<file path="config.mk">
export PLATFORM = asap7
export DESIGN_NAME = turn_hit_ctrl_flat
export DESIGN_NICKNAME = d
export VERILOG_FILES = /design/src/rtl/turn_hit_ctrl_if.sv /design/src/rtl/turn_hit_ctrl.sv /design/src/flat_wrapper.sv
export SDC_FILE = /design/constraint.sdc
export NUM_CORES = 1
export LEC_CHECK = 0
export BUFFER_PORTS_ARGS = -buffer_cell BUFx2_ASAP7_75t_R
export CORE_UTILIZATION = 44
export CORNER = TC
export DETAILED_ROUTE_END_ITERATION = 12
export GPL_TIMING_DRIVEN = 0
export HOLD_SLACK_MARGIN = 8.0
export PLACE_DENSITY = 0.66
export SLEW_MARGIN = 20
export SYNTH_ARGS = -nofsm -noshare
export SYNTH_HDL_FRONTEND = slang
export SYNTH_SLANG_ARGS = --single-unit
</file>
<file path="constraint.sdc">
# times in ps, capacitances in fF
create_clock -name clk -period 340 [get_ports clk]
set_clock_uncertainty 15 [all_clocks]
set_input_delay 68 -clock clk [delete_from_list [all_inputs] [get_ports clk]]
set_output_delay 68 -clock clk [all_outputs]
set_load 1 [all_outputs]
</file>
<file path="src/rtl/turn_hit_ctrl_if.sv">
// turn_hit_ctrl_if: game-flow bus between input decode, projectile logic and draw stages
interface turn_hit_ctrl_if #(
    parameter int HP_MAX = 5
);
    localparam int HW = $clog2(HP_MAX + 1);
    logic start;
    logic launch;
    logic impact_hit;
    logic impact_miss;
    logic turn_cat;
    logic turn_dog;
    logic throw_cat;
    logic throw_dog;
    logic flash_cat;
    logic flash_dog;
    logic [HW-1:0] hp_cat;
    logic [HW-1:0] hp_dog;
    logic game_over;
    logic winner_dog;
    modport master (
        output start, launch, impact_hit, impact_miss,
        input  turn_cat, turn_dog, throw_cat, throw_dog, flash_cat, flash_dog,
        input  hp_cat, hp_dog, game_over, winner_dog
    );
    modport slave (
        input  start, launch, impact_hit, impact_miss,
        output turn_cat, turn_dog, throw_cat, throw_dog, flash_cat, flash_dog,
        output hp_cat, hp_dog, game_over, winner_dog
    );
endinterface

</file>
<file path="src/rtl/turn_hit_ctrl.sv">
// turn_hit_ctrl: Cat vs Dog turn/hit controller; optional flight watchdog via FLIGHT_TIMEOUT_EN
module turn_hit_ctrl #(
    parameter int FLASH_TICKS   = 32_500_000,
    parameter int HP_MAX        = 5,
    parameter int TIMEOUT_TICKS = 195_000_000
) (
    input logic clk,
    input logic rst,
    turn_hit_ctrl_if.slave bus
);
    localparam int HW  = $clog2(HP_MAX + 1);
    localparam int FW  = $clog2(FLASH_TICKS);
    localparam int TW  = $clog2(TIMEOUT_TICKS);
    localparam int CW0 = FW > TW ? FW : TW;
    localparam int CW  = CW0 < 1 ? 1 : CW0;
`ifdef FLIGHT_TIMEOUT_EN
    localparam bit TMO_EN = 1'b1;
`else
    localparam bit TMO_EN = 1'b0;
`endif

    typedef enum logic [2:0] {IDLE, AIM_CAT, FLIGHT_CAT, AIM_DOG, FLIGHT_DOG, FLASH, OVER} state_t;

    state_t        state;
    logic [CW-1:0] cnt;
    logic          next_dog;
    logic          tmo;

    // flight watchdog expiry; an impact in the same cycle is handled first
    assign tmo = TMO_EN && (cnt == CW'(TIMEOUT_TICKS - 1));

    // game FSM with all outputs registered alongside the state
    always_ff @(posedge clk or posedge rst) begin
        if (rst) begin
            state          <= IDLE;
            cnt            <= '0;
            next_dog       <= 1'b0;
            bus.turn_cat   <= 1'b0;
            bus.turn_dog   <= 1'b0;
            bus.throw_cat  <= 1'b0;
            bus.throw_dog  <= 1'b0;
            bus.flash_cat  <= 1'b0;
            bus.flash_dog  <= 1'b0;
            bus.hp_cat     <= HW'(HP_MAX);
            bus.hp_dog     <= HW'(HP_MAX);
            bus.game_over  <= 1'b0;
            bus.winner_dog <= 1'b0;
        end else begin
            bus.throw_cat <= 1'b0;
            bus.throw_dog <= 1'b0;
            case (state)
                IDLE, OVER: if (bus.start) begin
                    bus.hp_cat    <= HW'(HP_MAX);
                    bus.hp_dog    <= HW'(HP_MAX);
                    bus.game_over <= 1'b0;
                    bus.turn_cat  <= 1'b1;
                    state         <= AIM_CAT;
                end
                AIM_CAT: if (bus.launch) begin
                    bus.throw_cat <= 1'b1;
                    cnt           <= '0;
                    state         <= FLIGHT_CAT;
                end
                AIM_DOG: if (bus.launch) begin
                    bus.throw_dog <= 1'b1;
                    cnt           <= '0;
                    state         <= FLIGHT_DOG;
                end
                FLIGHT_CAT: begin
                    if (bus.impact_hit) begin
                        bus.hp_dog    <= bus.hp_dog == '0 ? '0 : bus.hp_dog - 1'b1;
                        bus.flash_dog <= 1'b1;
                        bus.turn_cat  <= 1'b0;
                        cnt           <= '0;
                        next_dog      <= 1'b1;
                        state         <= FLASH;
                    end else if (bus.impact_miss || tmo) begin
                        bus.turn_cat <= 1'b0;
                        bus.turn_dog <= 1'b1;
                        state        <= AIM_DOG;
                    end else begin
                        cnt <= cnt + CW'(TMO_EN);
                    end
                end
                FLIGHT_DOG: begin
                    if (bus.impact_hit) begin
                        bus.hp_cat    <= bus.hp_cat == '0 ? '0 : bus.hp_cat - 1'b1;
                        bus.flash_cat <= 1'b1;
                        bus.turn_dog  <= 1'b0;
                        cnt           <= '0;
                        next_dog      <= 1'b0;
                        state         <= FLASH;
                    end else if (bus.impact_miss || tmo) begin
                        bus.turn_dog <= 1'b0;
                        bus.turn_cat <= 1'b1;
                        state        <= AIM_CAT;
                    end else begin
                        cnt <= cnt + CW'(TMO_EN);
                    end
                end
                FLASH: begin
                    if (cnt == CW'(FLASH_TICKS - 1)) begin
                        bus.flash_cat <= 1'b0;
                        bus.flash_dog <= 1'b0;
                        cnt           <= '0;
                        if ((next_dog ? bus.hp_dog : bus.hp_cat) == '0) begin
                            bus.game_over  <= 1'b1;
                            bus.winner_dog <= !next_dog;
                            state          <= OVER;
                        end else begin
                            bus.turn_dog <= next_dog;
                            bus.turn_cat <= !next_dog;
                            state        <= next_dog ? AIM_DOG : AIM_CAT;
                        end
                    end else begin
                        cnt <= cnt + 1'b1;
                    end
                end
                default: state <= IDLE;
            endcase
        end
    end
endmodule

</file>
<file path="src/flat_wrapper.sv">
// flat-port wrapper written by rule: the top's interface ports become plain ports
module turn_hit_ctrl_flat 
#(
    parameter int FLASH_TICKS   = 32_500_000,
    parameter int HP_MAX        = 5,
    parameter int TIMEOUT_TICKS = 195_000_000
)
  (clk, rst, bus_start, bus_launch, bus_impact_hit, bus_impact_miss, bus_turn_cat, bus_turn_dog, bus_throw_cat, bus_throw_dog, bus_flash_cat, bus_flash_dog, bus_hp_cat, bus_hp_dog, bus_game_over, bus_winner_dog);
  turn_hit_ctrl_if #(.HP_MAX(HP_MAX)) bus_i ();
  input logic clk;
  input logic rst;
  input wire logic [$bits(bus_i.start)-1:0] bus_start;
  input wire logic [$bits(bus_i.launch)-1:0] bus_launch;
  input wire logic [$bits(bus_i.impact_hit)-1:0] bus_impact_hit;
  input wire logic [$bits(bus_i.impact_miss)-1:0] bus_impact_miss;
  output wire logic [$bits(bus_i.turn_cat)-1:0] bus_turn_cat;
  output wire logic [$bits(bus_i.turn_dog)-1:0] bus_turn_dog;
  output wire logic [$bits(bus_i.throw_cat)-1:0] bus_throw_cat;
  output wire logic [$bits(bus_i.throw_dog)-1:0] bus_throw_dog;
  output wire logic [$bits(bus_i.flash_cat)-1:0] bus_flash_cat;
  output wire logic [$bits(bus_i.flash_dog)-1:0] bus_flash_dog;
  output wire logic [$bits(bus_i.hp_cat)-1:0] bus_hp_cat;
  output wire logic [$bits(bus_i.hp_dog)-1:0] bus_hp_dog;
  output wire logic [$bits(bus_i.game_over)-1:0] bus_game_over;
  output wire logic [$bits(bus_i.winner_dog)-1:0] bus_winner_dog;
  assign bus_i.start = bus_start;
  assign bus_i.launch = bus_launch;
  assign bus_i.impact_hit = bus_impact_hit;
  assign bus_i.impact_miss = bus_impact_miss;
  assign bus_turn_cat = bus_i.turn_cat;
  assign bus_turn_dog = bus_i.turn_dog;
  assign bus_throw_cat = bus_i.throw_cat;
  assign bus_throw_dog = bus_i.throw_dog;
  assign bus_flash_cat = bus_i.flash_cat;
  assign bus_flash_dog = bus_i.flash_dog;
  assign bus_hp_cat = bus_i.hp_cat;
  assign bus_hp_dog = bus_i.hp_dog;
  assign bus_game_over = bus_i.game_over;
  assign bus_winner_dog = bus_i.winner_dog;
  turn_hit_ctrl #(.FLASH_TICKS(FLASH_TICKS), .HP_MAX(HP_MAX), .TIMEOUT_TICKS(TIMEOUT_TICKS)) u_core (.clk(clk), .rst(rst), .bus(bus_i));
endmodule
</file>
==> results of run 1 <==
[logic make-up (layout without fill, tap and decap cells)]
logic type | Yosys count | after routing | synth area share, %
buf+inv | 37 | 89 | 4.81
flops | 46 | 46 | 43.9
xor+xnor | 18 | 18 | 7.27
simple gates | 117 | 117 | 28.0
compound gates | 56 | 56 | 15.9
other cells | 1 | 46 | 0.110
[what timing repair did]
item,4_1_cts,5_1_grt
pin swaps,24,19
gates cloned,2,0
setup endpoints to repair,21,22
setup buffers,12,13
gates resized for setup,10,9
[registers in the layout, summed over array words and instances (netlist names)]
name	cells
u_core.cnt	28
u_core.bus.hp_cat	3
u_core.bus.hp_dog	3
u_core.state	3
u_core.bus.flash_cat	1
u_core.bus.flash_dog	1
u_core.bus.game_over	1
u_core.bus.throw_cat	1
u_core.bus.throw_dog	1
u_core.bus.turn_cat	1
u_core.bus.turn_dog	1
u_core.bus.winner_dog	1
u_core.next_dog	1
[critical path: stages, from the launching register on]
cell         delay (ps)
DFFASRHQNx1          75
OR4x1                46
BUFx3                23
OR5x1                46
BUFx6f               23
OR5x1                55
XOR2x2               38
AND2x2               19
[area by class of cell]
cell class | instances | area (um^2)
multi-input cells | 191 | 20.7
tie cells | 46 | 2.01
repair buffers | 44 | 4.17
plain buffers | 8 | 0.773
clock buffers | 8 | 0.816
inverters | 29 | 1.30
flip-flops and latches | 46 | 17.4
well taps | 68 | 1.98
fillers | 467 | 37.5
[layout by cell type (no fill, tap or decap), drive strengths merged]
master / Yosys / layout
AND2: 23 / 23
AND3: 16 / 16
AND4: 5 / 5
AO21: 13 / 13
AO22: 1 / 1
AO221: 2 / 2
AO32: 1 / 1
AO33: 1 / 1
AOI21: 7 / 7
AOI211: 3 / 3
BUF: 8 / 60
DFFASRHQN: 46 / 46
INV: 29 / 29
NAND2: 8 / 8
NAND3: 3 / 3
NOR2: 9 / 9
NOR3: 1 / 1
OA21: 11 / 11
OA211: 4 / 4
OA22: 1 / 1
OAI21: 12 / 12
OR2: 5 / 5
OR3: 23 / 23
OR4: 17 / 17
OR5: 7 / 7
TIEHI: 1 / 46
XNOR2: 4 / 4
XOR2: 14 / 14
[cells in the mapped netlist]
master and number:
AND2x2 22, AND2x4 1, AND3x1 16, AND4x1 5, AO21x1 13, AO221x1 2, AO22x1 1, AO32x1 1
AO33x2 1, AOI211x1 3, AOI21x1 7, BUFx2 4, BUFx3 4, DFFASRHQNx1 46, INVx1 29, NAND2x1 8
NAND3x1 3, NOR2x1 9, NOR3x1 1, OA211x2 4, OA21x2 11, OA22x2 1, OAI21x1 12, OR2x2 5
OR3x1 23, OR4x1 17, OR5x1 7, TIEHIx1 1, XNOR2x2 4, XOR2x2 14
[through the flow]
| stage | TNS, ps | cell area [um^2] | worst slack, ps | hold WS [ps] | power, mW |
|---|---|---|---|---|---|
| 4_1_cts | -152 | 47.9 | -21.7 | 10.9 | 0.598 |
| 3_3_place_gp | -439 | 45.0 | -30.9 | 41.5 | 0.464 |
| 3_5_place_dp | -469 | 45.3 | -32.2 | 42.2 | 0.467 |
| 2_1_floorplan | -70.4 | 41.7 | -15.5 | 39.8 | 0.420 |
| 6_report | -67.3 | 49.2 | -13.5 | 11.1 | 0.605 |
| 5_1_grt | -154 | 49.2 | -22.3 | 8.90 | 0.630 |
[per-layer routing]
layer,vias up,part of all wire (%),wire length [um],global-route usage [%]
M1,1114,-,-,-
M2,1656,42,316,17.7
M3,151,48,356,12.9
M4,16,7.8,58,1.64
M5,0,2.1,16,1.70
M6,0,0,0,0
M7,-,0,0,0
[where the power goes]
group          switching (mW)  internal [mW]
logic                   0.179          0.165
registers              0.0250          0.148
clock network          0.0490         0.0399
[worst max-delay path by stage]
stage | to | slack [ps] | cells past startpoint
floorplan | u_core.cnt[24] | -15 | 7
global placement | u_core.cnt[24] | -31 | 7
detailed placement | u_core.cnt[24] | -32 | 7
CTS | u_core.cnt[24] | -22 | 7
global route | u_core.cnt[17] | -22 | 7
finish | u_core.cnt[17] | -13 | 7
==> results by group, run 1 <==
STA
  • # setup viols final: 8
  • Hold Violations, Final: 0
  • Slew Viols, Final: 0
  • Max Clock Freq: 2.83 GHz
  • Final period utilization: 104%
  • RSZ-0062 raised after global routing: yes
  • Worst-Margin Slew: 110 ps
  • Normalized max-slew margin: 65.8%
  • Final setup margin: -13.5 ps
  • Fin crit period: 353 ps

Run status
  • Status: finished with violations
  • Violated checks: negative setup slack

Synth
  • Synth area leaders: DFFASRHQNx1, XOR2x2, OR3x1
  • Yosys reg bits: 46
  • Syn_area_per_cell: 0.144 um^2
  • Warnings, synthesis: 1
  • Area share of the largest cell type after synthesis: 43.9%
  • Syn Inst Count: 275
  • Seq/Total Area, Yosys: 43.9%
  • Largest area contributor in the synthesized netlist: DFFASRHQNx1
  • Post-synth cell types: 30
  • Netlist Area Pre-Place: 39.7 um^2

Layout
  • Area growth syn-to-layout: 24.1%
  • Utilization after layout: 56.8%
  • N_diodes: 0
  • Share of cells above drive strength 1: a little over a third
  • Nets: ~380
  • Fin cells: 440

Clock tree
  • Clk sink count: 46
  • Num CTS Buffers: 5
  • Max clock buf depth: 2
  • Root buffer cell: BUFx2
  • Clk slew on worst S/H paths: 42 ps
  • CTS tree: done
  • Hold Buf Count CTS: 0
  • Worst skew pair latency: 57 ps
  • H-tree depth: 2

Worst setup path
  • Critical path launch point type: flop
  • Reg-to-reg critical path endpoint: u_core.cnt[17]
  • FF-to-FF path depth: 7
  • Crit-path max FO: 3
  • Critical path type: reg -> reg
  • Reg-to-reg startpoint: u_core.cnt[1]
  • R2R Setup Slk: -13 ps
  • Crit path required time: 367 ps
  • Crit path arrival time: between 300 and 400 ps
  • Start point of the critical path: u_core.cnt[1]
  • Crit path capture type: flop

Min path
  • Hold crit path type: in -> reg
  • Hold Crit Start: bus_launch
  • Hold EP: u_core.bus.throw_dog
  • Hold path depth: 2

Floorplanning
  • Die Y: ~11 um
  • Rows: 34
  • Die ar.: 132 um^2
  • I/O pins: 20
  • Core footprint: 86.8 um^2
  • DIE WIDTH: 11.5 um
  • Initial Util: 45.7%

Routing
  • Post-route ant nets: 0
  • Initial DRC Count: 58
  • Remaining DRCs: 0
  • Pre-antenna DRT Iters: 4
  • Vias post-DR: between 2000 and 3000
  • DR vias/cell: 6.68
  • Final wirelength: 747 um
  • Wirelength per Cell: between 1.5 and 2 um

Placed design
  • Dpl hpwl: 530 um
  • Final GP Congestion: about 0.55
  • Buffers added on ports: 18
  • Placed Cells: slightly above 400

GRT
  • Total global routing overflow: 0
  • Pin count of the biggest net entering global routing: 25
  • Total GRT Usage: 6.89%
  • Vias in the first global route: 2537
  • First-pass GRT wire length: 1.21 mm

Power and ir drop
  • Pwr Density: 12300 nW/um^2
  • Peak supply drop: 4.03 mV
  • Leak Pwr: 39.7 nW

Job
  • Number of max-cap violations: 0
(Power assumes the default switching activity.)
==> inputs of run 2 (changes only) <==
Settings changed: CTS_BUF_LIST set to BUFx16f_ASAP7_75t_R.
==> run 2 against run 1 <==
Compared with the run above:
- the run still ends with negative setup slack unresolved
- via count down 2.6%
- sequential power up 2%
- fmax up 0.43%
- power up 10%
==> results by group, run 2 (synthesis results as in run 1) <==
Routing
  • Vias post-DR: 2861 (-2.6%)
  • Initial DRC Count: 102 (+76%)
  • Wirelength per Cell: 1.68 um (-1.3%)
  • DR vias/cell: 6.58 (-1.5%)
  • Remaining DRCs: 0 (unchanged)
  • M2 wire length: 306 um (-3.2%)
  • Post-route ant nets: 0 (unchanged)
  • Final wirelength: 729 um (-2.4%)
  • Pre-antenna DRT Iters: 3 (-1)
  • M3 wire length: 348 um (-2.2%)
  • M4 routed WL: 58 um (unchanged)

Layout
  • Reg with most FFs: u_core.cnt
  • Area growth syn-to-layout: 24.0% (about the same)
  • Max reg flops: 28 (unchanged)
  • Commonest non-fill, non-tap cells in the layout: DFFASRHQNx1, TIEHIx1, INVx1
  • Share of cells above drive strength 1: 33.8% (-0.89 points)
  • Nets: 372 (-1.3%)
  • Utilization after layout: 56.7% (about the same)
  • N_diodes: 0 (unchanged)

STA
  • Worst-Margin Slew: 110 ps (+0.0372 ps)
  • Max Clock Freq: 2.84 GHz (+0.43%)
  • Final setup margin: -12.0 ps (+1.50 ps)
  • RSZ-0062 raised after global routing: yes
  • Normalized max-slew margin: 65.7% (about the same)
  • Fin crit period: 352 ps (-1.50 ps)
  • Worst hold slack: 36.8 ps (+25.7 ps)
  • Final period utilization: 104% (-0.44 points)
  • Slew Viols, Final: 0 (unchanged)
  • # setup viols final: 7 (-1)
  • Final TNS setup: -37.9 ps (+29.4 ps)
  • Hold Violations, Final: 0 (unchanged)

Worst setup path
  • Critical path launch point type: flop
  • Crit path arrival time: 359 ps (-21 ps)
  • Crit-path max FO: 9 (+6)
  • Critical path type: reg -> reg
  • Reg-to-reg critical path endpoint: u_core.cnt[24]
  • Reg-to-reg startpoint: u_core.cnt[1]
  • Crit path capture type: flop
  • R2R Setup Slk: -12 ps (+2 ps)
  • Crit path required time: 347 ps (-20 ps)
  • FF-to-FF path depth: 7 (unchanged)

Clock tree
  • Clk sink count: 46 (unchanged)
  • CTS tree: done
  • Worst skew pair latency: 41 ps (-16 ps)
  • Root buffer cell: BUFx16f
  • Clk slew on worst S/H paths: 11 ps (-31 ps)
  • Num CTS Buffers: 5 (unchanged)
  • H-tree depth: 2 (unchanged)
  • Hold Buf Count CTS: 0 (unchanged)
  • Max clock buf depth: 2 (unchanged)

Placed design
  • Final GP Congestion: 0.550 (unchanged)
  • Buffers added on ports: 18 (unchanged)
  • Pre-CTS setup slack: -32.2 ps (unchanged)
  • Dpl hpwl: 530 um (unchanged)

Floorplanning
  • Rows: 34 (unchanged)
  • Die ar.: 132 um^2 (unchanged)
  • Core footprint: 86.8 um^2 (unchanged)
  • DIE WIDTH: 11.5 um (unchanged)
  • Initial Util: 45.7% (unchanged)
  • I/O pins: 20 (unchanged)
  • Die Y: 11.5 um (unchanged)

Power and ir drop
  • Peak supply drop: 5.30 mV (+31%)
  • Leak Pwr: 39.0 nW (-1.8%)
  • PnR Total Power: 668 uW (+10%)
  • Pwr Density: 13600 nW/um^2 (+10%)

Job
  • Number of max-cap violations: 0 (unchanged)

GRT
  • Total global routing overflow: 0 (unchanged)
  • Vias in the first global route: 2562 (+0.99%)
  • Total GRT Usage: 6.82% (-0.074 points)
  • Pin count of the biggest net entering global routing: 25 (unchanged)
  • First-pass GRT wire length: 1.20 mm (-0.66%)

Min path
  • Hold crit path type: in -> async

Run status
  • Violated checks: negative setup slack
  • Status: finished with violations
==> run 2: cell types whose count changed in the layout (fill, tap and decap cells not counted), sizes merged <==
cell / delta
BUF: -8
INV: +3
==> run 2: critical path: stages, from the launching register on <==
cell and delay [ps]:
DFFASRHQNx1 68, OR4x1 54, OR3x1 37, OR4x1 42
BUFx6f 23, OR4x1 40, XOR2x2 34, AND2x2 19
==> run 2: report_power, final <==
part | internal, mW | switching [mW]
sequential | 0.151 | 0.0258
combinational | 0.155 | 0.172
clock | 0.104 | 0.0605
total | 0.410 | 0.258
==> run 2: layer usage <==
metal  GRT usage [%]  share of wire, %  vias to the layer above
M5              1.79               2.2                        0
M2              17.3                42                     1614
M6                 0                 0                        0
M1                 -                 -                     1104
M3              12.9                48                      126
M4              1.55               8.0                       17
M7                 0                 0                        -
==> run 2: how the worst max path moves through the flow <==
stage / startpoint / end / slack [ps] / cells after the start
2_1_floorplan: u_core.cnt[0] / u_core.cnt[24] / -15 / 7
3_3_place_gp: u_core.cnt[0] / u_core.cnt[24] / -31 / 7
3_5_place_dp: u_core.cnt[0] / u_core.cnt[24] / -32 / 7
4_1_cts: u_core.cnt[1] / u_core.cnt[24] / -13 / 7
5_1_grt: u_core.cnt[1] / u_core.cnt[24] / -19 / 7
6_report: u_core.cnt[1] / u_core.cnt[24] / -12 / 7
==> run 2: layout make-up <==
cell class	instances	area, um^2
well taps	68	1.98
multi-input cells	191	20.5
plain buffers	8	0.758
repair buffers	39	3.50
fillers	470	37.5
clock buffers	5	1.60
inverters	29	1.31
tie cells	46	2.01
flip-flops and latches	46	17.4
clock inverters	3	0.160
==> run 2: per-stage QoR <==
stage	instance area (um^2)	instances
floorplan	41.7	320
global placement	45.0	406
detailed placement	45.3	407
CTS	48.5	428
global route	49.2	435
finish	49.2	435
==> run 2: timing repair <==
item | 4_1_cts | 5_1_grt
resized for setup | 5 | 2
setup buffers | 13 | 7
endpoints found under the setup margin | 19 | 22
pin swaps | 12 | 10
==> inputs of run 3 (changes only) <==
Settings changed: CORE_MARGIN set to 0.5, SKIP_CTS_REPAIR_TIMING set to 1.
==> run 3 against run 2 <==
Compared with the run above:
- the run still ends with negative setup slack unresolved
- sequential share of layout area fell by 0.24 points
- register-to-register slack worse by 7 ps
- first-iteration DRC count is 26% lower
- power fell by 0.37%
- critical path type unchanged
- largest cell class unchanged
==> results by group, run 3 (synthesis results as in run 1) <==
Run status
  • Status: finished with violations
  • Violated checks: negative setup slack

Floorplanning
  • Die ar.: 110 um^2 (-17%)
  • I/O pins: 20 (unchanged)
  • Core footprint: 89.3 um^2 (+2.9%)
  • DIE WIDTH: 10.5 um (-8.7%)
  • Rows: 35 (+2.9%)
  • Initial Util: 44.4% (-1.3 points)
  • Die Y: 10.5 um (-8.7%)

Routing
  • M4 routed WL: 54 um (-6.9%)
  • Remaining DRCs: 0 (unchanged)
  • Vias post-DR: 2960 (+3.5%)
  • Post-route ant nets: 0 (unchanged)
  • Final wirelength: 751 um (+3.0%)
  • Wirelength per Cell: 1.71 um (+2.3%)
  • Initial DRC Count: 75 (-26%)
  • DR vias/cell: 6.76 (+2.8%)
  • M3 wire length: 375 um (+7.8%)
  • M2 wire length: 304 um (-0.65%)
  • Top Layer Used: M5
  • Pre-antenna DRT Iters: 3 (unchanged)

STA
  • # setup viols final: 16 (+9)
  • Fin crit period: 359 ps (+6.65 ps)
  • Final period utilization: 105% (+2.0 points)
  • Normalized max-slew margin: 74.7% (+8.9 points)
  • Final TNS setup: -107 ps (-69.0 ps)
  • Slew Viols, Final: 0 (unchanged)
  • Max Clock Freq: 2.79 GHz (-1.9%)
  • Worst-Margin Slew: 81.0 ps (-28.6 ps)
  • Worst hold slack: 18.5 ps (-18.3 ps)
  • RSZ-0062 raised after global routing: yes
  • Hold Violations, Final: 0 (unchanged)
  • Final setup margin: -18.6 ps (-6.65 ps)

Layout
  • Area growth syn-to-layout: 24.9%
  • N_diodes: 0 (unchanged)
  • Nets: 375 (+0.81%)
  • Commonest non-fill, non-tap cells in the layout: DFFASRHQNx1, TIEHIx1, INVx1
  • Max reg flops: 28 (unchanged)
  • Share of cells above drive strength 1: 34.2% (+0.45 points)
  • Utilization after layout: 55.5% (-1.2 points)
  • Reg with most FFs: u_core.cnt
  • # fillers: 457 (-2.8%)

Power and ir drop
  • Internal: 408 uW (-0.39%)
  • PnR Total Power: 666 uW (-0.37%)
  • Switch Pwr: 258 uW (-0.32%)
  • Leak Pwr: 39.6 nW (+1.5%)
  • Part of the power in registers: 27.0% (+0.6 points)
  • Switching part of the total: 38.7% (about the same)
  • Clock power share: 24.2% (-0.3 points)
  • Combinational power share: 48.8% (-0.2 points)
  • Pwr Density: 13400 nW/um^2 (-1.0%)
  • Peak supply drop: 5.12 mV (-3.4%)

Worst setup path
  • Crit-path max FO: 6 (-3)
  • Crit path required time: 347 ps (about the same)
  • Crit path capture type: flop
  • Critical path launch point type: flop
  • Critical path type: reg -> reg
  • Crit path arrival time: 366 ps (+7 ps)

Clock tree
  • Worst skew pair latency: 41 ps (about the same)
  • CTS tree: done
  • H-tree depth: 2 (unchanged)
  • Root buffer cell: BUFx16f
  • Max clock buf depth: 2 (unchanged)
  • Clk slew on worst S/H paths: 11 ps (about the same)
  • Num CTS Buffers: 5 (unchanged)
  • Clk sink count: 46 (unchanged)

GRT
  • Vias in the first global route: 2602 (+1.6%)
  • First-pass GRT wire length: 1.21 mm (+0.75%)
  • Total GRT Usage: 8.47% (+1.7 points)
  • Total global routing overflow: 0 (unchanged)
  • Pin count of the biggest net entering global routing: 22 (-12%)

Job
  • Number of max-cap violations: 0 (unchanged)

Placed design
  • Dpl hpwl: 531 um (+0.26%)
  • Final GP Congestion: 0.545 (-0.96%)
  • Buffers added on ports: 18 (unchanged)

Min path
  • Hold crit path type: in -> async
-- run 3: changes by cell type in the layout (fill, tap and decap cells not counted), sizes merged --
cell	before	now
BUF	52	55
INV	32	30
-- run 3: final timing paths --
path / from / to / slack, ps / cells past startpoint
max in group asynchronous: rst / u_core.bus.hp_dog[0] / 203 / 4
worst max register to register: u_core.cnt[0] / u_core.cnt[27] / -19 / 6
worst max-delay path: u_core.cnt[0] / u_core.cnt[27] / -19 / 6
worst min register to register: u_core.bus.turn_cat / u_core.bus.turn_cat / 42 / 1
min in group clk: bus_launch / u_core.bus.throw_dog / 34 / 2
worst min-delay path: rst / u_core.bus.throw_cat / 18 / 2
-- run 3: critical path, stage by stage, from the launching register on --
cell and delay (ps):
DFFASRHQNx1 68, OR4x1 57, OR5x1 61, OR4x1 52, OR3x1 34, XOR2x2 34
AND2x4 18
-- run 3: power by group through the flow --
| stage | combinational, mW | clock, mW | sequential, mW |
|---|---|---|---|
| global route | 0.339 | 0.169 | 0.182 |
| floorplan | 0.241 | 0 | 0.179 |
| CTS | 0.285 | 0.164 | 0.181 |
| global placement | 0.280 | 0 | 0.183 |
| detailed placement | 0.285 | 0 | 0.183 |
| finish | 0.325 | 0.161 | 0.180 |
-- run 3: layout make-up --
type,count,area (um^2),share of cell area [%]
plain buffers,8,0.816,1.65
clock buffers,5,1.60,3.24
clock inverters,1,0.0583,0.118
inverters,29,1.31,2.65
multi-input cells,191,20.5,41.3
flip-flops and latches,46,17.4,35.2
well taps,70,2.04,4.12
tie cells,46,2.01,4.06
repair buffers,42,3.82,7.71
-- run 3: layer usage --
metal,vias to the layer above,global-route usage [%]
M7,-,0
M6,0,0
M5,0,2.40
M4,21,1.88
M3,151,16.3
M2,1680,21.1
M1,1108,-
-- run 3: metrics by stage --
| stage | setup slack, ps | instances | area (um^2) |
|---|---|---|---|
| 2_1_floorplan | -15.5 | 320 | 41.7 |
| 3_3_place_gp | -30.7 | 408 | 45.0 |
| 3_5_place_dp | -31.4 | 410 | 45.6 |
| 4_1_cts | -34.5 | 416 | 47.2 |
| 5_1_grt | -24.8 | 438 | 49.6 |
| 6_report | -18.6 | 438 | 49.6 |
